This run uses the IHP SG13G2 PDK with a modified .lib file. The gates' delay, capacitance and power values were changed, so the results differ from those of the original IHP SG13G2. The other PDK files (.lef, .gds, wire RC) are unchanged.

## config.mk

```make
export PLATFORM = ihp-sg13g2
export DESIGN_NAME = fir_seq_ctrl
export DESIGN_NICKNAME = d
export VERILOG_FILES = /design/src/rtl/fir_seq_ctrl.sv
export SDC_FILE = /design/constraint.sdc
export NUM_CORES = 1
export LEC_CHECK = 0
export BUFFER_PORTS_ARGS = -buffer_cell sg13g2_buf_4
export CORE_ASPECT_RATIO = 0.75
export CORE_MARGIN = 20
export CORE_UTILIZATION = 30
export CTS_CLUSTER_SIZE = 6
export DETAILED_ROUTE_END_ITERATION = 10
export GPL_ROUTABILITY_DRIVEN = 1
export LIB_FILES = /design/modified/sg13g2_stdcell_typ_1p20V_25C.lib
export PLACE_DENSITY = 0.59
export SYNTH_ARGS = -nofsm -noshare
export SYNTH_HDL_FRONTEND = slang
export SYNTH_SLANG_ARGS = --single-unit
```

## constraint.sdc

```tcl
create_clock -name clk -period 3 [get_ports clk]
set_input_delay 0.6 -clock clk [delete_from_list [all_inputs] [get_ports clk]]
set_output_delay 0.6 -clock clk [all_outputs]
set_load 0.01 [all_outputs]
```

## src/rtl/fir_seq_ctrl.sv

```systemverilog
// fir_seq_ctrl: address/control sequencer for the high-frequency FIR path.
//
// On each accepted sample (wrt_smpl while the queue is primed) it walks the
// sample-queue read address from the oldest sample across TAPS entries with
// circular wrap. It steps the coefficient ROM address in lockstep and drives
// the accumulator clear/enable. The RAM and ROM have one cycle of registered
// read latency, so acc_en trails the address by one cycle.
//
// Ports:
//   clk, rst_n  - clock, asynchronous active-low reset
//   wrt_smpl    - one-cycle pulse, new sample written to the queue
//   q_full      - queue primed; sequencing is allowed
//   old_ptr     - address of the oldest valid sample, captured at start
//   rd_addr     - queue read address (registered)
//   coeff_addr  - coefficient ROM address (registered)
//   acc_clr     - one-cycle accumulator clear
//   acc_en      - accumulate the current RAM x ROM product
//   busy        - sequence in progress
//   done        - one-cycle pulse, accumulator holds a complete result
//   ovr         - sticky overrun (sample arrived while busy)
module fir_seq_ctrl #(
  parameter int unsigned DEPTH = 1536,
  parameter int unsigned TAPS  = 1021,
  parameter int unsigned AW    = 11,
  parameter int unsigned CW    = 10
) (
  input  logic          clk,
  input  logic          rst_n,
  input  logic          wrt_smpl,
  input  logic          q_full,
  input  logic [AW-1:0] old_ptr,
  output logic [AW-1:0] rd_addr,
  output logic [CW-1:0] coeff_addr,
  output logic          acc_clr,
  output logic          acc_en,
  output logic          busy,
  output logic          done,
  output logic          ovr
);

  localparam logic [AW-1:0] LastAddr = AW'(DEPTH - 1);
  localparam logic [CW-1:0] LastTap  = CW'(TAPS - 1);

  typedef enum logic [1:0] {StIdle, StRun, StDrain, StDone} state_e;

  state_e        state_q, state_d;
  logic [AW-1:0] rd_addr_q, rd_addr_d;
  logic [CW-1:0] coeff_addr_q, coeff_addr_d;
  logic [CW-1:0] tap_q, tap_d;
  logic          acc_clr_q, acc_clr_d;
  logic          acc_en_q, acc_en_d;
  logic          ovr_q, ovr_d;

  logic          start;
  logic          in_seq;

  assign in_seq = (state_q == StRun) || (state_q == StDrain);
  // A new start is only accepted once the previous result is out (IDLE/DONE).
  assign start  = wrt_smpl && q_full && ((state_q == StIdle) || (state_q == StDone));

  always_comb begin
    state_d      = state_q;
    rd_addr_d    = rd_addr_q;
    coeff_addr_d = coeff_addr_q;
    tap_d        = tap_q;
    acc_clr_d    = start;
    // Address issued in RUN is read back one cycle later.
    acc_en_d     = (state_q == StRun);
    // Overrun: the running sequence is left untouched, only flagged.
    ovr_d        = ovr_q || (wrt_smpl && in_seq);

    unique case (state_q)
      StIdle, StDone: begin
        if (start) begin
          state_d      = StRun;
          rd_addr_d    = old_ptr;
          coeff_addr_d = '0;
          tap_d        = '0;
        end else if (state_q == StDone) begin
          state_d = StIdle;
        end
      end
      StRun: begin
        if (tap_q == LastTap) begin
          state_d = StDrain;
        end else begin
          tap_d        = tap_q + 1'b1;
          coeff_addr_d = coeff_addr_q + 1'b1;
          rd_addr_d    = (rd_addr_q == LastAddr) ? '0 : rd_addr_q + 1'b1;
        end
      end
      StDrain: state_d = StDone;
      default: state_d = StIdle;
    endcase
  end

  always_ff @(posedge clk or negedge rst_n) begin
    if (!rst_n) begin
      state_q      <= StIdle;
      rd_addr_q    <= '0;
      coeff_addr_q <= '0;
      tap_q        <= '0;
      acc_clr_q    <= 1'b0;
      acc_en_q     <= 1'b0;
      ovr_q        <= 1'b0;
    end else begin
      state_q      <= state_d;
      rd_addr_q    <= rd_addr_d;
      coeff_addr_q <= coeff_addr_d;
      tap_q        <= tap_d;
      acc_clr_q    <= acc_clr_d;
      acc_en_q     <= acc_en_d;
      ovr_q        <= ovr_d;
    end
  end

  assign rd_addr    = rd_addr_q;
  assign coeff_addr = coeff_addr_q;
  assign acc_clr    = acc_clr_q;
  assign acc_en     = acc_en_q;
  assign busy       = in_seq;
  assign done       = (state_q == StDone);
  assign ovr        = ovr_q;

endmodule

```

## ihp-sg13g2_excerpts/config.mk

```make
# Some lines of ihp-sg13g2/config.mk
# The design's config.mk overrides what is set with ?=.
export DONT_USE_CELLS += \
sg13g2_lgcp_1 \
sg13g2_sighold \
sg13g2_slgcp_1 \
sg13g2_dfrbp_2
export MIN_ROUTING_LAYER    ?= Metal2
export MAX_ROUTING_LAYER    ?= Metal5
```

## ihp-sg13g2_excerpts/tech.lef

```lef
# Some lines of ihp-sg13g2/lef/sg13g2_tech.lef
LAYER Metal2
  TYPE ROUTING ;
  DIRECTION VERTICAL ;
  PITCH 0.48 ;
  WIDTH 0.20 ;
END Metal2
LAYER Metal3
  TYPE ROUTING ;
  DIRECTION HORIZONTAL ;
  PITCH 0.42 ;
  WIDTH 0.20 ;
END Metal3
LAYER Metal4
  TYPE ROUTING ;
  DIRECTION VERTICAL ;
  PITCH 0.48 ;
  WIDTH 0.20 ;
END Metal4
LAYER Metal5
  TYPE ROUTING ;
  DIRECTION HORIZONTAL ;
  PITCH 0.42 ;
  WIDTH 0.20 ;
END Metal5
# Some lines of ihp-sg13g2/lef/sg13g2_stdcell.lef
SITE CoreSite
  CLASS CORE ;
  SIZE 0.48 BY 3.78 ;
END CoreSite
```

## ihp-sg13g2_excerpts/setRC.tcl

```tcl
# Some lines of ihp-sg13g2/setRC.tcl
# Resistance in kohm and capacitance in pF, per um of wire. Final timing uses extracted values instead.
set_layer_rc -layer Metal2 -resistance 2.53519E-03 -capacitance 1.69121E-04
set_layer_rc -layer Metal3 -resistance 1.54329E-03 -capacitance 1.82832E-04
set_layer_rc -layer Metal4 -resistance 6.31424E-04 -capacitance 1.66454E-04
set_layer_rc -layer Metal5 -resistance 6.84051E-04 -capacitance 8.57431E-05
set_wire_rc -signal -resistance 2.07259E-03 -capacitance 1.73072E-04
set_wire_rc -clock -resistance 2.48603E-03 -capacitance 1.44812E-04
```

## ihp-sg13g2_excerpts/modified/cells.lib

```liberty
/* modified .lib (not the original values) */
/* An excerpt, not the whole library; the values are the modified ones that the flow read. Cells:
   for some kinds of gate, the type with the most instances after synthesis of run 1. It also covers
   part of the worst setup path after synthesis of run 1. Some of that path's arcs have their delay
   table, with only the index points near the path's slews and loads. Where several tables fit an
   arc's edges, the slowest sets its delay; tables that set no delay on this path are left out.
   Further tables are examples, with their first few index points only. Other cells, attributes and
   tables are omitted. */
/* /design/modified/sg13g2_stdcell_typ_1p20V_25C.lib (modified) */
library (sg13g2_stdcell_typ_1p20V_25C) {
  delay_model : table_lookup;
  capacitive_load_unit (1,pf);
  leakage_power_unit : "1pW";
  time_unit : "1ns";
  voltage_unit : "1V";
  input_threshold_pct_fall : 50;
  input_threshold_pct_rise : 50;
  nom_voltage : 1.2;
  output_threshold_pct_fall : 50;
  output_threshold_pct_rise : 50;
  slew_lower_threshold_pct_fall : 20;
  slew_lower_threshold_pct_rise : 20;
  slew_upper_threshold_pct_fall : 80;
  slew_upper_threshold_pct_rise : 80;
  power_lut_template (POWER_7x7ds1) {
    variable_1 : input_transition_time;
    variable_2 : total_output_net_capacitance;
  }
  lu_table_template (TIMING_DELAY_7x7ds1) {
    variable_1 : input_net_transition;
    variable_2 : total_output_net_capacitance;
  }
  power_lut_template (passive_POWER_7x1ds1) {
    variable_1 : input_transition_time;
  }
  cell (sg13g2_a21o_1) {
    area : 12.7008;
    pin (X) {
      direction : "output";
      function : "((A1*A2)+B1)";
      max_capacitance : 0.3;
      timing () {
        related_pin : "B1";
        timing_sense : positive_unate;
        timing_type : combinational;
        when : "(A1 * !A2)";
        cell_rise (TIMING_DELAY_7x7ds1) {
          index_1 ("0.0966, 0.174");
          index_2 ("0.001, 0.0234");
          values ( \
            "0.123467, 0.219812", \
            "0.153644, 0.253302" \
          );
        }
      }
    }
    pin (A1) {
      direction : "input";
      capacitance : 0.00222842;
    }
    pin (A2) {
      direction : "input";
      capacitance : 0.00230202;
    }
    pin (B1) {
      direction : "input";
      capacitance : 0.00215794;
    }
  }
  cell (sg13g2_a21oi_1) {
    area : 9.072;
    cell_leakage_power : 65.2519;
    pin (Y) {
      direction : "output";
      function : "!((A1*A2)+B1)";
      max_capacitance : 0.3;
      internal_power () {
        related_pin : "B1";
        rise_power (POWER_7x7ds1) {
          index_1 ("0.0186, 0.0966, 0.174");
          index_2 ("0.001, 0.0234, 0.039");
          values ( \
            "0.00174178, 0.0020893, 0.00205724", \
            "0.00169561, 0.00189601, 0.00193331", \
            "0.00181521, 0.00183655, 0.00188277" \
          );
        }
      }
    }
    pin (A1) {
      direction : "input";
      capacitance : 0.00247141;
    }
    pin (A2) {
      direction : "input";
      capacitance : 0.00250058;
    }
    pin (B1) {
      direction : "input";
      capacitance : 0.0023602;
    }
  }
  cell (sg13g2_and2_1) {
    area : 9.072;
    cell_leakage_power : 162.38;
    pin (X) {
      direction : "output";
      function : "(A*B)";
      max_capacitance : 0.3;
      timing () {
        related_pin : "A";
        timing_sense : positive_unate;
        timing_type : combinational;
        cell_rise (TIMING_DELAY_7x7ds1) {
          index_1 ("0.0186, 0.0966, 0.174");
          index_2 ("0.001, 0.0234, 0.039");
          values ( \
            "0.0948054, 0.193167, 0.255663", \
            "0.140837, 0.24059, 0.302977", \
            "0.171044, 0.271979, 0.334689" \
          );
        }
      }
    }
    pin (A) {
      direction : "input";
      capacitance : 0.00200862;
    }
    pin (B) {
      direction : "input";
      capacitance : 0.00200353;
    }
  }
  cell (sg13g2_buf_1) {
    area : 7.2576;
    cell_leakage_power : 112.523;
    pin (X) {
      direction : "output";
      function : "A";
      max_capacitance : 0.3;
    }
    pin (A) {
      direction : "input";
      capacitance : 0.00221812;
    }
  }
  cell (sg13g2_buf_2) {
    area : 9.072;
    pin (X) {
      direction : "output";
      function : "A";
      max_capacitance : 0.6;
      timing () {
        related_pin : "A";
        timing_sense : positive_unate;
        timing_type : combinational;
        cell_rise (TIMING_DELAY_7x7ds1) {
          index_1 ("0.0186, 0.0966");
          index_2 ("0.001, 0.0468, 0.078");
          values ( \
            "0.0773743, 0.174159, 0.234554", \
            "0.129042, 0.227318, 0.287647" \
          );
        }
      }
    }
    pin (A) {
      direction : "input";
      capacitance : 0.00256687;
    }
  }
  cell (sg13g2_dfrbpq_1) {
    area : 48.9888;
    cell_leakage_power : 306.31;
    pin (Q) {
      direction : "output";
      function : "IQ";
      max_capacitance : 0.3;
      timing () {
        related_pin : "CLK";
        timing_sense : non_unate;
        timing_type : rising_edge;
        cell_rise (TIMING_DELAY_7x7ds1) {
          index_1 ("0.0186, 0.0966");
          index_2 ("0.001, 0.0234");
          values ( \
            "0.165691, 0.234849", \
            "0.205516, 0.275284" \
          );
        }
      }
    }
    pin (CLK) {
      direction : "input";
      capacitance : 0.00279738;
      internal_power () {
        rise_power (passive_POWER_7x1ds1) {
          index_1 ("0.0186, 0.0966");
          values ( \
            "0.0111573, 0.0107671" \
          );
        }
      }
    }
    pin (D) {
      direction : "input";
      capacitance : 0.00143382;
    }
    pin (RESET_B) {
      direction : "input";
      capacitance : 0.00513753;
    }
    ff (IQ,IQN) {
      clear : "RESET_B'";
      clocked_on : "CLK";
      next_state : "D";
    }
  }
  cell (sg13g2_inv_1) {
    area : 5.4432;
    cell_leakage_power : 49.7725;
    pin (Y) {
      direction : "output";
      function : "!(A)";
      max_capacitance : 0.3;
    }
    pin (A) {
      direction : "input";
      capacitance : 0.00200722;
    }
  }
  cell (sg13g2_inv_2) {
    area : 7.2576;
    pin (Y) {
      direction : "output";
      function : "!(A)";
      max_capacitance : 0.6;
      timing () {
        related_pin : "A";
        timing_sense : negative_unate;
        timing_type : combinational;
        cell_rise (TIMING_DELAY_7x7ds1) {
          index_1 ("0.3294, 0.6408");
          index_2 ("0.001, 0.0468");
          values ( \
            "0.0832826, 0.349944", \
            "0.100259, 0.473646" \
          );
        }
      }
    }
    pin (A) {
      direction : "input";
      capacitance : 0.00397242;
    }
  }
  cell (sg13g2_mux2_1) {
    area : 18.144;
    cell_leakage_power : 177.364;
    pin (X) {
      direction : "output";
      function : "(!S*A0)+(S*A1)";
      max_capacitance : 0.3;
      timing () {
        related_pin : "S";
        timing_sense : negative_unate;
        timing_type : combinational;
        when : "(A0 * !A1)";
        cell_rise (TIMING_DELAY_7x7ds1) {
          index_1 ("0.0186, 0.0966, 0.174");
          index_2 ("0.001, 0.0234");
          values ( \
            "0.122496, 0.195892", \
            "0.157795, 0.231302", \
            "0.179747, 0.253227" \
          );
        }
      }
    }
    pin (A0) {
      direction : "input";
      capacitance : 0.00261372;
    }
    pin (A1) {
      direction : "input";
      capacitance : 0.00271153;
    }
    pin (S) {
      direction : "input";
      capacitance : 0.00474729;
    }
  }
  cell (sg13g2_nand2_1) {
    area : 7.2576;
    cell_leakage_power : 43.8726;
    pin (Y) {
      direction : "output";
      function : "!(A*B)";
      max_capacitance : 0.3;
    }
    pin (A) {
      direction : "input";
      capacitance : 0.00256848;
    }
    pin (B) {
      direction : "input";
      capacitance : 0.00265053;
    }
  }
  cell (sg13g2_nand3_1) {
    area : 9.072;
    pin (Y) {
      direction : "output";
      function : "!(A*B*C)";
      max_capacitance : 0.3;
      timing () {
        related_pin : "B";
        timing_sense : negative_unate;
        timing_type : combinational;
        cell_fall (TIMING_DELAY_7x7ds1) {
          index_1 ("0.0186, 0.0966, 0.174");
          index_2 ("0.001, 0.0234, 0.039");
          values ( \
            "0.0911683, 0.32258, 0.481611", \
            "0.135605, 0.381441, 0.541275", \
            "0.164907, 0.435385, 0.598009" \
          );
        }
      }
    }
    pin (A) {
      direction : "input";
      capacitance : 0.002563;
    }
    pin (B) {
      direction : "input";
      capacitance : 0.00267845;
    }
    pin (C) {
      direction : "input";
      capacitance : 0.00265146;
    }
  }
  cell (sg13g2_nor2_1) {
    area : 7.2576;
    cell_leakage_power : 81.265;
    pin (Y) {
      direction : "output";
      function : "!(A+B)";
      max_capacitance : 0.3;
      timing () {
        related_pin : "A";
        timing_sense : negative_unate;
        timing_type : combinational;
        cell_rise (TIMING_DELAY_7x7ds1) {
          index_1 ("0.0186, 0.0966, 0.174");
          index_2 ("0.001, 0.0234");
          values ( \
            "0.0671166, 0.276667", \
            "0.104977, 0.326464", \
            "0.125549, 0.369914" \
          );
        }
      }
    }
    pin (A) {
      direction : "input";
      capacitance : 0.00258458;
    }
    pin (B) {
      direction : "input";
      capacitance : 0.0024812;
    }
  }
  cell (sg13g2_o21ai_1) {
    area : 9.072;
    cell_leakage_power : 120.308;
    pin (Y) {
      direction : "output";
      function : "!((A1+A2)*B1)";
      max_capacitance : 0.3;
      timing () {
        related_pin : "A1";
        timing_sense : negative_unate;
        timing_type : combinational;
        cell_rise (TIMING_DELAY_7x7ds1) {
          index_1 ("0.0186, 0.0966, 0.174");
          index_2 ("0.001, 0.0234");
          values ( \
            "0.0668415, 0.223627", \
            "0.0953483, 0.256032", \
            "0.113884, 0.283765" \
          );
        }
      }
      internal_power () {
        related_pin : "B1";
        rise_power (POWER_7x7ds1) {
          index_1 ("0.0186, 0.0966");
          index_2 ("0.001, 0.0234, 0.039");
          values ( \
            "0.00138091, 0.00179967, 0.00179346", \
            "0.00125586, 0.00160722, 0.00163899" \
          );
        }
      }
    }
    pin (A1) {
      direction : "input";
      capacitance : 0.00330412;
    }
    pin (A2) {
      direction : "input";
      capacitance : 0.00327379;
    }
    pin (B1) {
      direction : "input";
      capacitance : 0.00314544;
    }
  }
  cell (sg13g2_or3_1) {
    area : 12.7008;
    cell_leakage_power : 68.2769;
    pin (X) {
      direction : "output";
      function : "(A+B+C)";
      max_capacitance : 0.3;
      timing () {
        related_pin : "A";
        timing_sense : positive_unate;
        timing_type : combinational;
        cell_rise (TIMING_DELAY_7x7ds1) {
          index_1 ("0.0186, 0.0966");
          index_2 ("0.001, 0.0234");
          values ( \
            "0.0626197, 0.128231", \
            "0.102279, 0.168273" \
          );
        }
      }
    }
    pin (A) {
      direction : "input";
      capacitance : 0.00243858;
    }
    pin (B) {
      direction : "input";
      capacitance : 0.00237597;
    }
    pin (C) {
      direction : "input";
      capacitance : 0.0022589;
    }
  }
  cell (sg13g2_xor2_1) {
    area : 14.5152;
    cell_leakage_power : 121.979;
    pin (X) {
      direction : "output";
      function : "(A^B)";
      max_capacitance : 0.3;
      timing () {
        related_pin : "A";
        timing_sense : non_unate;
        timing_type : combinational;
        cell_rise (TIMING_DELAY_7x7ds1) {
          index_1 ("0.0186, 0.0966, 0.174");
          index_2 ("0.001, 0.0234");
          values ( \
            "0.0734077, 0.238334", \
            "0.109175, 0.279709", \
            "0.131062, 0.314538" \
          );
        }
      }
    }
    pin (A) {
      direction : "input";
      capacitance : 0.00413659;
    }
    pin (B) {
      direction : "input";
      capacitance : 0.00369764;
    }
  }
}
```

(results with the modified .lib)
# The excerpt's cells in the synthesized netlist of run 1
# synth_cell_usage
lib_cell	n	area_um2
dfrbpq_1	36	1763.6
o21ai_1	31	281.2
a21oi_1	17	154.2
nor2_1	16	116.1
nand2_1	14	101.6
nand3_1	12	108.9
inv_1	12	65.3
and2_1	7	63.5
mux2_1	6	108.9
or3_1	5	63.5
a21o_1	4	50.8
buf_1	4	29.0
buf_2	3	27.2
xor2_1	1	14.5
inv_2	1	7.3
types not in the excerpt (13)	37	442.4
all cells	206	3398.1

# Slew, load and delay along the worst setup path after synthesis of run 1
# Ideal clock, no wire load.
# synth_launch
kind	input-to-reg
input_arrival_ns	0.6000
# synth_path_arcs
lib_cell	pins	edge_in_out	input_slew_ns	fanout	load_cap_pF	arc_delay_ns
nand4_1	B -> Y	rise -> fall	0.0000	7	0.0163	0.3173
inv_2	A -> Y	fall -> rise	0.3609	2	0.0108	0.1440
a21o_1	B1 -> X	rise -> rise	0.1309	1	0.0026	0.1439
buf_2	A -> X	rise -> rise	0.0445	4	0.0167	0.1279
buf_8	A -> X	rise -> rise	0.0640	10	0.0266	0.1214
nand3_1	B -> Y	rise -> fall	0.0397	1	0.0047	0.1421
mux2_1	S -> X	fall -> rise	0.1350	1	0.0014	0.1701
# synth_path_end
t_arrival_ns	1.7667
t_required_ns	2.8744
setup_slack_ns	1.1077

(results with the modified .lib)
==> reports/metrics.cfg, run 1 <==
[run_status]
status=completed

[clock_network]
cts_buffers=9
worstSkewPairLatency_ns=0.34
cts.repair.resized=0
htreeDepth=3
clkTransAtPathRegs_ns=0.06
hold_buffers=0
root_buffer=buf_4
postCtsSetupBuffers=0
cts_tree=built
clock-sinks=36
clock_path_buffers=2

[pwr]
switchingPower_uw=124
leakage_uw=0.291
ir_drop_v=0.00271
swShare_pct=13.7
pwr-share-clk_pct=29.1
pwr-share-seq_pct=68.8
pwr-share-comb_pct=2.1
p_total_uw=906
p_int_uw=782
p_per_area_nw_per_um2=218

[yosys]
synth_cell_types=28
syn_nets=221
seq_area_frac_synth_pct=51.9
synth_area_um2=3400
syn_avg_cell_area_um2=16.5
synth_top_area_share_pct=51.9
synth_warnings=1
synth_common_cells=dfrbpq_1 (36), o21ai_1 (31), a21oi_1 (17)
synth_area_leaders=dfrbpq_1 (52%), o21ai_1 (8.3%), a21oi_1 (4.5%), nor2_1 (3.4%), mux2_1 (3.2%)
synth.most_common_cell=dfrbpq_1
synth_top_area_cell=dfrbpq_1
synthFlopType=dfrbpq_1
syn_inst=206
synth-seq-cells=36

[global_routing]
grt_max_degree=9
grt.overflow.total=0
grt_usage_pct=4.61
grt_pass1_wl_um=11000
antenna_found_initial=0
grt_pass1_vias=1732

[hold_path]
hp-class=register to register

[drt]
vias=1628
drt_iter0_drc=70
wire_per_inst_um=26.0
dr.pass1.iters=3
totalWireLength_um=6960
detail-route-antenna-nets=0
viasPerCell=6.07
drc=0

[die]
io-pin-count=41
die_y_um=132
rows=23
core_um2=10600
taps=0
dieArea_um2=21500
initial_core_util_pct=31.9
die_w_um=163

[timing]
slew_viol_final=0
slew_headroom_pct=81.1
holdWs_ns=0.344
finalSetupViolCount=0
finClkSkew_ns=0.0121
fin_setup_tns_ns=0
min_period_ns=2.20
rsz0062_at_grt=no
period_share_pct=73.2
worst_pin_slew_ns=0.474
drv_fanout=0
fmax_ghz=0.455
hold_violations=0

[run]
cap_violations=0

[layout]
area_delta_synth_final_pct=22.6
num-nets-final=281
diodes=0
n_fill_cell=687
layout-drive-gt1-share_pct=20.9

[worst_setup_path]
critPathCaptureType=register
worst_setup_path_start_kind=register
crit_required_ns=3.20
crit_arrival_ns=2.39
worst-path-max-fanout=8
worstSetupPathType=register to register

[place]
io_buffers=40
dp_hpwl_um=5380
gp_congestion=0.501

==> per-layer routing <==
metal	wire length, µm	up-vias	GRT usage, %	part of all wire, %
Metal1	-	881	-	-
Metal2	3290	737	9.84	47
Metal3	3610	10	8.67	52
Metal4	59	0	0	0.85
Metal5	0	-	0	0
==> cells by family (layout without fill, tap and decap cells) <==
family	Yosys count	in the layout	share of synthesized area [%]
buffers and inverters	23	85	5.61
AND/OR/NAND/NOR	80	80	21.9
AO/OA/AOI/OAI	60	60	17.0
flip-flops	36	36	51.9
multiplexers	6	6	3.20
XOR/XNOR	1	1	0.427
==> area by class of cell <==
| cell class | count | area, µm² | area share, % |
|---|---|---|---|
| inverters | 13 | 72.6 | 1.74 |
| flip-flops and latches | 36 | 1760 | 42.3 |
| multi-input cells | 147 | 1440 | 34.7 |
| clock buffers | 13 | 167 | 4.01 |
| repair buffers | 59 | 719 | 17.2 |
==> registers in the layout (all words and copies together) (netlist names) <==
name	cells
tap_q	10
ovr	1
rd_addr	11
state_q	2
acc_clr	1
coeff_addr	10
acc_en	1
==> critical path, cell delays in order, from the launching register on <==
cell and delay [ns]:
dfrbpq_1 0.21, nand2b_1 0.34, inv_1 0.31, a21o_1 0.39, buf_1 0.28, buf_1 0.28, a21oi_1 0.15, a21oi_1 0.11
==> power groups by stage <==
stage / registers (µW) / clock network, µW / logic, µW
after floorplan: 634 / 0 / 0.0169
after global placement: 633 / 0 / 18.8
after detailed placement: 633 / 0 / 18.9
after CTS: 623 / 269 / 19.0
after global routing: 622 / 287 / 20.0
final: 623 / 264 / 18.6
==> cell usage in the layout (no fill, tap or decap), drive strengths merged <==
master  instances
nand3b          4
xor2            1
nor3            4
buf            72
nand2b          3
inv            13
and2            7
nor2           16
or4             1
nand2          14
or2             3
nand4           7
or3             5
o21ai          31
mux2            6
a21oi          18
and3            3
and4            1
dfrbpq         36
nand3          12
a21o            4
a22oi           7
==> stage by stage <==
step	cells	utilization [%]	setup WS, ns	instance area (µm²)
floorplan	206	-	1.11	3400
global placement	255	37.6	0.730	4000
detailed placement	255	37.6	0.703	4000
CTS	268	39.1	0.787	4170
global route	268	39.1	0.522	4170
finish	268	39.1	0.804	4170
==> path summary, 6_finish.rpt <==
kind / slack (ns) / startpoint / cells past startpoint / end
setup / recovery: 0.80 / state_q[1] / 7 / rd_addr[2]
hold / removal: 0.34 / rd_addr[9] / 2 / rd_addr[9]
setup reg to reg: 0.80 / state_q[1] / 7 / rd_addr[2]
hold reg to reg: 0.34 / rd_addr[9] / 2 / rd_addr[9]
max in group asynchronous: 1.88 / rst_n / 3 / rd_addr[3]
min in group asynchronous: 0.48 / rst_n / 1 / tap_q[2]
Note: power is estimated with default switching activity, not from simulation.
==> run 2: changes to the inputs <==
==> constraint.sdc (replaced) <==
create_clock -name clk -period 2.2 [get_ports clk]
set_input_delay 0.44 -clock clk [delete_from_list [all_inputs] [get_ports clk]]
set_output_delay 0.44 -clock clk [all_outputs]
set_load 0.01 [all_outputs]
(results with the modified .lib)
==> run 2 against run 1 <==
  * Total power grew 35%
  * Core utilization up 0.44 points
  * Global-route usage down 0.26 points
  * Count of clock-buffer cells in the layout unchanged
  * Wire length down 5.9%
  * Register-to-register slack lost 0.50 ns
  * Worst hold slack about the same
  * Clock skew is 0.0067 ns lower
  * Non-clock buffer count rose by 4
  * Cell count increased by 1.5%
  * Cell area grew 1.1%
  * Setup slack got worse by 0.50 ns
  * Largest power group unchanged
  * Highest routed layer unchanged
==> reports/metrics.cfg, run 2 (synthesized netlist as in run 1, its figures left out) <==
[clock_network]
clock-sinks=36  ; unchanged
root_buffer=buf_4
worstSkewPairLatency_ns=0.32  ; -0.02 ns
cts_tree=built
cts.repair.resized=0  ; unchanged
clock_path_buffers=2  ; unchanged
clkTransAtPathRegs_ns=0.06  ; about the same
cts_buffers=9  ; unchanged
htreeDepth=3  ; unchanged

[layout]
finalInstanceArea_um2=4210  ; +1.1%
final_cell_mix=buf_4 (49), dfrbpq_1 (36), o21ai_1 (31)
diodes=0  ; unchanged
multi_input_area_um2=1440  ; unchanged
layout_commonest_cell=buf_4
n_fill_cell=690  ; +0.44%
largest_register_ffs=11  ; unchanged
seq_area_um2=1760  ; unchanged
area_delta_synth_final_pct=24.0
final_core_util_pct=39.6  ; +0.44 points
layout-drive-gt1-share_pct=21.3  ; +0.43 points
num-nets-final=285  ; +1.4%

[die]
io-pin-count=41  ; unchanged
die_w_um=163  ; unchanged
core_um2=10600  ; unchanged
initial_core_util_pct=31.9  ; unchanged
rows=23  ; unchanged
taps=0  ; unchanged
dieArea_um2=21500  ; unchanged
die_y_um=132  ; unchanged

[place]
place_area_um2=4040  ; +0.95%
gp_congestion=0.495  ; -1.1%
dp_hpwl_um=5170  ; -4.0%
io_buffers=40  ; unchanged

[worst_setup_path]
crit_required_ns=2.40  ; -0.80 ns
crit_arrival_ns=2.10  ; -0.29 ns
worst-path-max-fanout=8  ; unchanged
timing.rr.end=coeff_addr[8]
reg2regPathDepth=8  ; +1
rrSetupSlack_ns=0.30  ; -0.50 ns
critPathCaptureType=register
worstSetupPathType=register to register
worst_setup_path_start_kind=register
rr_startpoint=state_q[1]

[timing]
slew_viol_final=0  ; unchanged
hold_violations=0  ; unchanged
finalSetupViolCount=0  ; unchanged
min_period_ns=1.90  ; -0.298 ns
fin_setup_tns_ns=0  ; unchanged
worst_pin_slew_ns=0.335  ; -0.139 ns
period_share_pct=86.3  ; +13 points
finClkSkew_ns=0.00547  ; -0.00668 ns
fmax_ghz=0.527  ; +16%
slew_headroom_pct=86.6  ; +5.5 points
rsz0062_at_grt=no
drv_fanout=0  ; unchanged

[hold_path]
hold_end=ovr
hp-class=register to register
hp-start=ovr
min_path_cells=1  ; -1

[pwr]
leakage_uw=0.290  ; -0.56%
p_per_area_nw_per_um2=291  ; +34%
ir_drop_v=0.00322  ; +19%

[global_routing]
use_metal4_pct=0  ; unchanged
grt.overflow.total=0  ; unchanged
grt_most_used_layer=Metal2
grt_max_degree=9  ; unchanged
grt_pass1_wl_um=10400  ; -4.9%
grt_pass1_vias=1697  ; -2.0%
antenna_found_initial=0  ; unchanged
grtUsagemetal2_pct=9.06  ; -0.78 points
grt_usage_pct=4.34  ; -0.26 points
metal3_usage_pct=8.35  ; -0.33 points

[drt]
drc=0  ; unchanged
dr.pass1.iters=5  ; +2
wire_per_inst_um=24.1  ; -7.2%
drt_iter0_drc=43  ; -39%
vias=1637  ; +0.55%
detail-route-antenna-nets=0  ; unchanged
viasPerCell=6.02  ; -0.93%
totalWireLength_um=6560  ; -5.9%

[run]
cap_violations=0  ; unchanged

[run_status]
status=completed

run 2: worst max-delay path, cell delays in order, from the launching register on:
cell and delay, ns:
dfrbpq_1 0.22, nand2b_1 0.22, nand4_1 0.21, buf_2 0.19, inv_2 0.07, a21o_1 0.27
buf_8 0.21, nand4_1 0.21, mux2_1 0.19
run 2: layer usage:
layer,wire length [µm],share of wire (%)
Metal3,3410,52
Metal2,3130,48
Metal4,18,0.27
Metal5,0,0
run 2: layout make-up:
class / instances / share of cell area (%)
clock buffer: 13 / 3.96
inverter: 13 / 1.72
multi-input combinational: 147 / 34.3
sequential: 36 / 41.9
timing repair buffer: 63 / 18.2
run 2: how the worst max path moves through the flow:
stage | cells past startpoint | slack, ns | end | from
after CTS | 7 | 0.16 | coeff_addr[8] | state_q[1]
after global placement | 7 | 0.18 | coeff_addr[8] | q_full
final | 8 | 0.30 | coeff_addr[8] | state_q[1]
after detailed placement | 7 | 0.17 | coeff_addr[7] | q_full
after floorplan | 7 | 0.47 | coeff_addr[4] | q_full
after global routing | 8 | 0.15 | rd_addr[4] | state_q[1]
run 2: where the power goes:
part,switching (µW),internal (µW)
combinational,11.0,14.2
sequential,0.0000000000000233,851
clock,147,201
total,158,1070
run 2: repair_timing:
item / 4_1_cts / 5_1_grt
hold buffers: 0 / 0
hold endpoints to repair: 0 / 0
endpoints found under the setup margin: 0 / 3
setup buffers: 0 / 1
run 2: stage by stage:
| step | std cells | setup slack, ns | total power [µW] | hold slack (ns) |
|---|---|---|---|---|
| floorplan | 206 | 0.468 | 864 | 0.304 |
| global placement | 258 | 0.184 | 889 | 0.328 |
| detailed placement | 258 | 0.171 | 889 | 0.328 |
| CTS | 271 | 0.160 | 1240 | 0.346 |
| global route | 272 | 0.147 | 1260 | 0.342 |
| finish | 272 | 0.302 | 1220 | 0.344 |
==> run 3: changes to the inputs <==
--- a/config.mk
+++ b/config.mk
@@ -6,6 +6,8 @@
 export NUM_CORES = 1
 export LEC_CHECK = 0
 export BUFFER_PORTS_ARGS = -buffer_cell sg13g2_buf_4
+export CELL_PAD_IN_SITES_DETAIL_PLACEMENT = 0
+export CELL_PAD_IN_SITES_GLOBAL_PLACEMENT = 1
 export CORE_ASPECT_RATIO = 0.75
 export CORE_MARGIN = 20
 export CORE_UTILIZATION = 30
@@ -13,7 +15,8 @@
 export DETAILED_ROUTE_END_ITERATION = 10
 export GPL_ROUTABILITY_DRIVEN = 1
 export LIB_FILES = /design/modified/sg13g2_stdcell_typ_1p20V_25C.lib
-export PLACE_DENSITY = 0.59
+export PLACE_DENSITY = 0.69
+export SKIP_LAST_GASP = 1
 export SYNTH_ARGS = -nofsm -noshare
 export SYNTH_HDL_FRONTEND = slang
 export SYNTH_SLANG_ARGS = --single-unit
(results with the modified .lib)
==> run 3 against run 2 <==
  * Critical path depth fell by 1
  * Cell count rose by 0.74%
  * Sequential power barely moved
  * Die area did not move
  * Sequential share of layout area barely moved
  * Largest power group unchanged
  * Highest routed layer unchanged
==> reports/metrics.cfg, run 3 (synthesized netlist as in run 1, its figures left out) <==
[worst_setup_path]
worstSetupPathType=register to register
rrSetupSlack_ns=0.36  ; +0.06 ns
worst-path-max-fanout=6  ; -2
crit_chain=nand4_1 -> or4_1 -> a21oi_2 -> buf_1 -> buf_1 -> o21ai_1 -> o21ai_1
crit_family=simple AND/OR/NAND/NOR gates
crit_arrival_ns=2.04  ; -0.06 ns
reg2regPathDepth=7  ; -1
path_buf_inv=2  ; -1
critPathCaptureType=register
worst_setup_path_start_kind=register
crit_slowest_cell=or4_1
crit_required_ns=2.40  ; about the same
cp_slowest_stage_delay_ns=0.33  ; +0.06 ns
path_depth=7  ; -1
cp-startpoint=tap_q[6]
timing.rr.end=rd_addr[6]
rr_startpoint=tap_q[6]

[hold_path]
hold_end=rd_addr[7]
min_path_cells=2  ; +1
hp-start=rd_addr[7]
hp-class=register to register

[clock_network]
clock-sinks=36  ; unchanged
htreeDepth=3  ; unchanged
cts.repair.resized=0  ; unchanged
postCtsSetupBuffers=0  ; unchanged
cts_buffers=9  ; unchanged
clock_path_buffers=2  ; unchanged
hold_buffers=0  ; unchanged
root_buffer=buf_4
clkTransAtPathRegs_ns=0.06  ; about the same
worstSkewPairLatency_ns=0.33  ; about the same
cts_tree=built

[drt]
viasPerCell=5.95  ; -1.1%
wl_metal3_um=3530  ; +3.7%
drt_iter0_drc=59  ; +37%
drt-metal2-wl_um=3250  ; +3.9%
detail-route-antenna-nets=0  ; unchanged
totalWireLength_um=6790  ; +3.6%
vias=1631  ; -0.37%
metal4_wirelength_um=5  ; -72%
wire_per_inst_um=24.8  ; +2.8%
drc=0  ; unchanged
dr.pass1.iters=4  ; -1

[place]
gp_congestion=0.502  ; +1.4%
dp_slack_ns=0.266  ; +0.0948 ns
dp_hpwl_um=5310  ; +2.9%
io_buffers=40  ; unchanged
dp.cells=261  ; +1.2%

[die]
taps=0  ; unchanged
initial_core_util_pct=31.9  ; unchanged
io-pin-count=41  ; unchanged
rows=23  ; unchanged
die_w_um=163  ; unchanged
die_y_um=132  ; unchanged
dieArea_um2=21500  ; unchanged
core_um2=10600  ; unchanged

[layout]
largest_register_ffs=11  ; unchanged
num-nets-final=287  ; +0.70%
layout_commonest_cell=buf_4
n_fill_cell=676  ; -2.0%
layout-drive-gt1-share_pct=20.8  ; -0.52 points
final_cell_mix=buf_4 (49), dfrbpq_1 (36), o21ai_1 (31)
diodes=0  ; unchanged
final-instance-count-excl-fill=274  ; +0.74%
area_delta_synth_final_pct=23.9  ; about the same

[timing]
hold_violations=0  ; unchanged
drv_fanout=0  ; unchanged
fin_setup_tns_ns=0  ; unchanged
min_period_ns=1.84  ; -0.0598 ns
fmax_ghz=0.544  ; +3.3%
period_share_pct=83.5  ; -2.7 points
finClkSkew_ns=0.00842  ; +0.00295 ns
finalSetupViolCount=0  ; unchanged
holdWs_ns=0.340  ; -0.00426 ns
rsz0062_at_grt=no
slew_viol_final=0  ; unchanged
worst_pin_slew_ns=0.372  ; +0.0363 ns
fin_ws_ns=0.362  ; +0.0598 ns
slew_headroom_pct=85.2  ; -1.4 points

[global_routing]
grt.overflow.total=0  ; unchanged
antenna_found_initial=0  ; unchanged
grt_usage_pct=4.65  ; +0.30 points
grt_pass1_vias=1791  ; +5.5%
grt_max_degree=9  ; unchanged
grt_pass1_wl_um=11100  ; +6.7%

[run]
cap_violations=0  ; unchanged

[pwr]
p_total_uw=1230  ; +0.81%
ir_drop_v=0.00356  ; +11%
leakage_uw=0.292  ; +0.82%
p_per_area_nw_per_um2=293  ; +0.85%

[run_status]
status=completed

## run 3: layout make-up
cell class              instances  area (µm²)  share of cell area, %
clock buffers                  13         167                   3.96
flip-flops and latches         36        1760                   41.9
multi-input cells             147        1440                   34.3
repair buffers                 65         764                   18.1
inverters                      13        72.6                   1.72
## run 3: worst max path at each step
| stage | to | slack [ns] |
|---|---|---|
| floorplan | coeff_addr[4] | 0.47 |
| finish | rd_addr[6] | 0.36 |
| global placement | rd_addr[10] | 0.26 |
| CTS | rd_addr[10] | 0.33 |
| global route | rd_addr[10] | 0.11 |
| detailed placement | rd_addr[10] | 0.27 |
## run 3: worst register-to-register path, stage delays in order (launching register included)
cell      delay [ns]
dfrbpq_1        0.24
nand4_1         0.30
or4_1           0.33
a21oi_2         0.21
buf_1           0.24
buf_1           0.24
o21ai_1         0.10
o21ai_1         0.04
## run 3: stage by stage
step	area, µm²	util, %
after floorplan	3400	-
after global placement	4040	38.0
after detailed placement	4040	38.0
after CTS	4210	39.6
after global routing	4210	39.6
final	4210	39.6
## run 3: layer usage
layer / GRT usage (%) / share of wire [%] / up-vias
Metal1: - / - / 887
Metal2: 10.0 / 48 / 740
Metal3: 8.69 / 52 / 4
Metal4: 0 / 0.074 / 0
Metal5: 0 / 0 / -
## run 3: report_power, final
| part | switching [µW] | internal (µW) |
|---|---|---|
| combinational | 11.2 | 14.7 |
| sequential | 0.0000000000000242 | 850 |
| clock | 157 | 202 |
| total | 168 | 1070 |
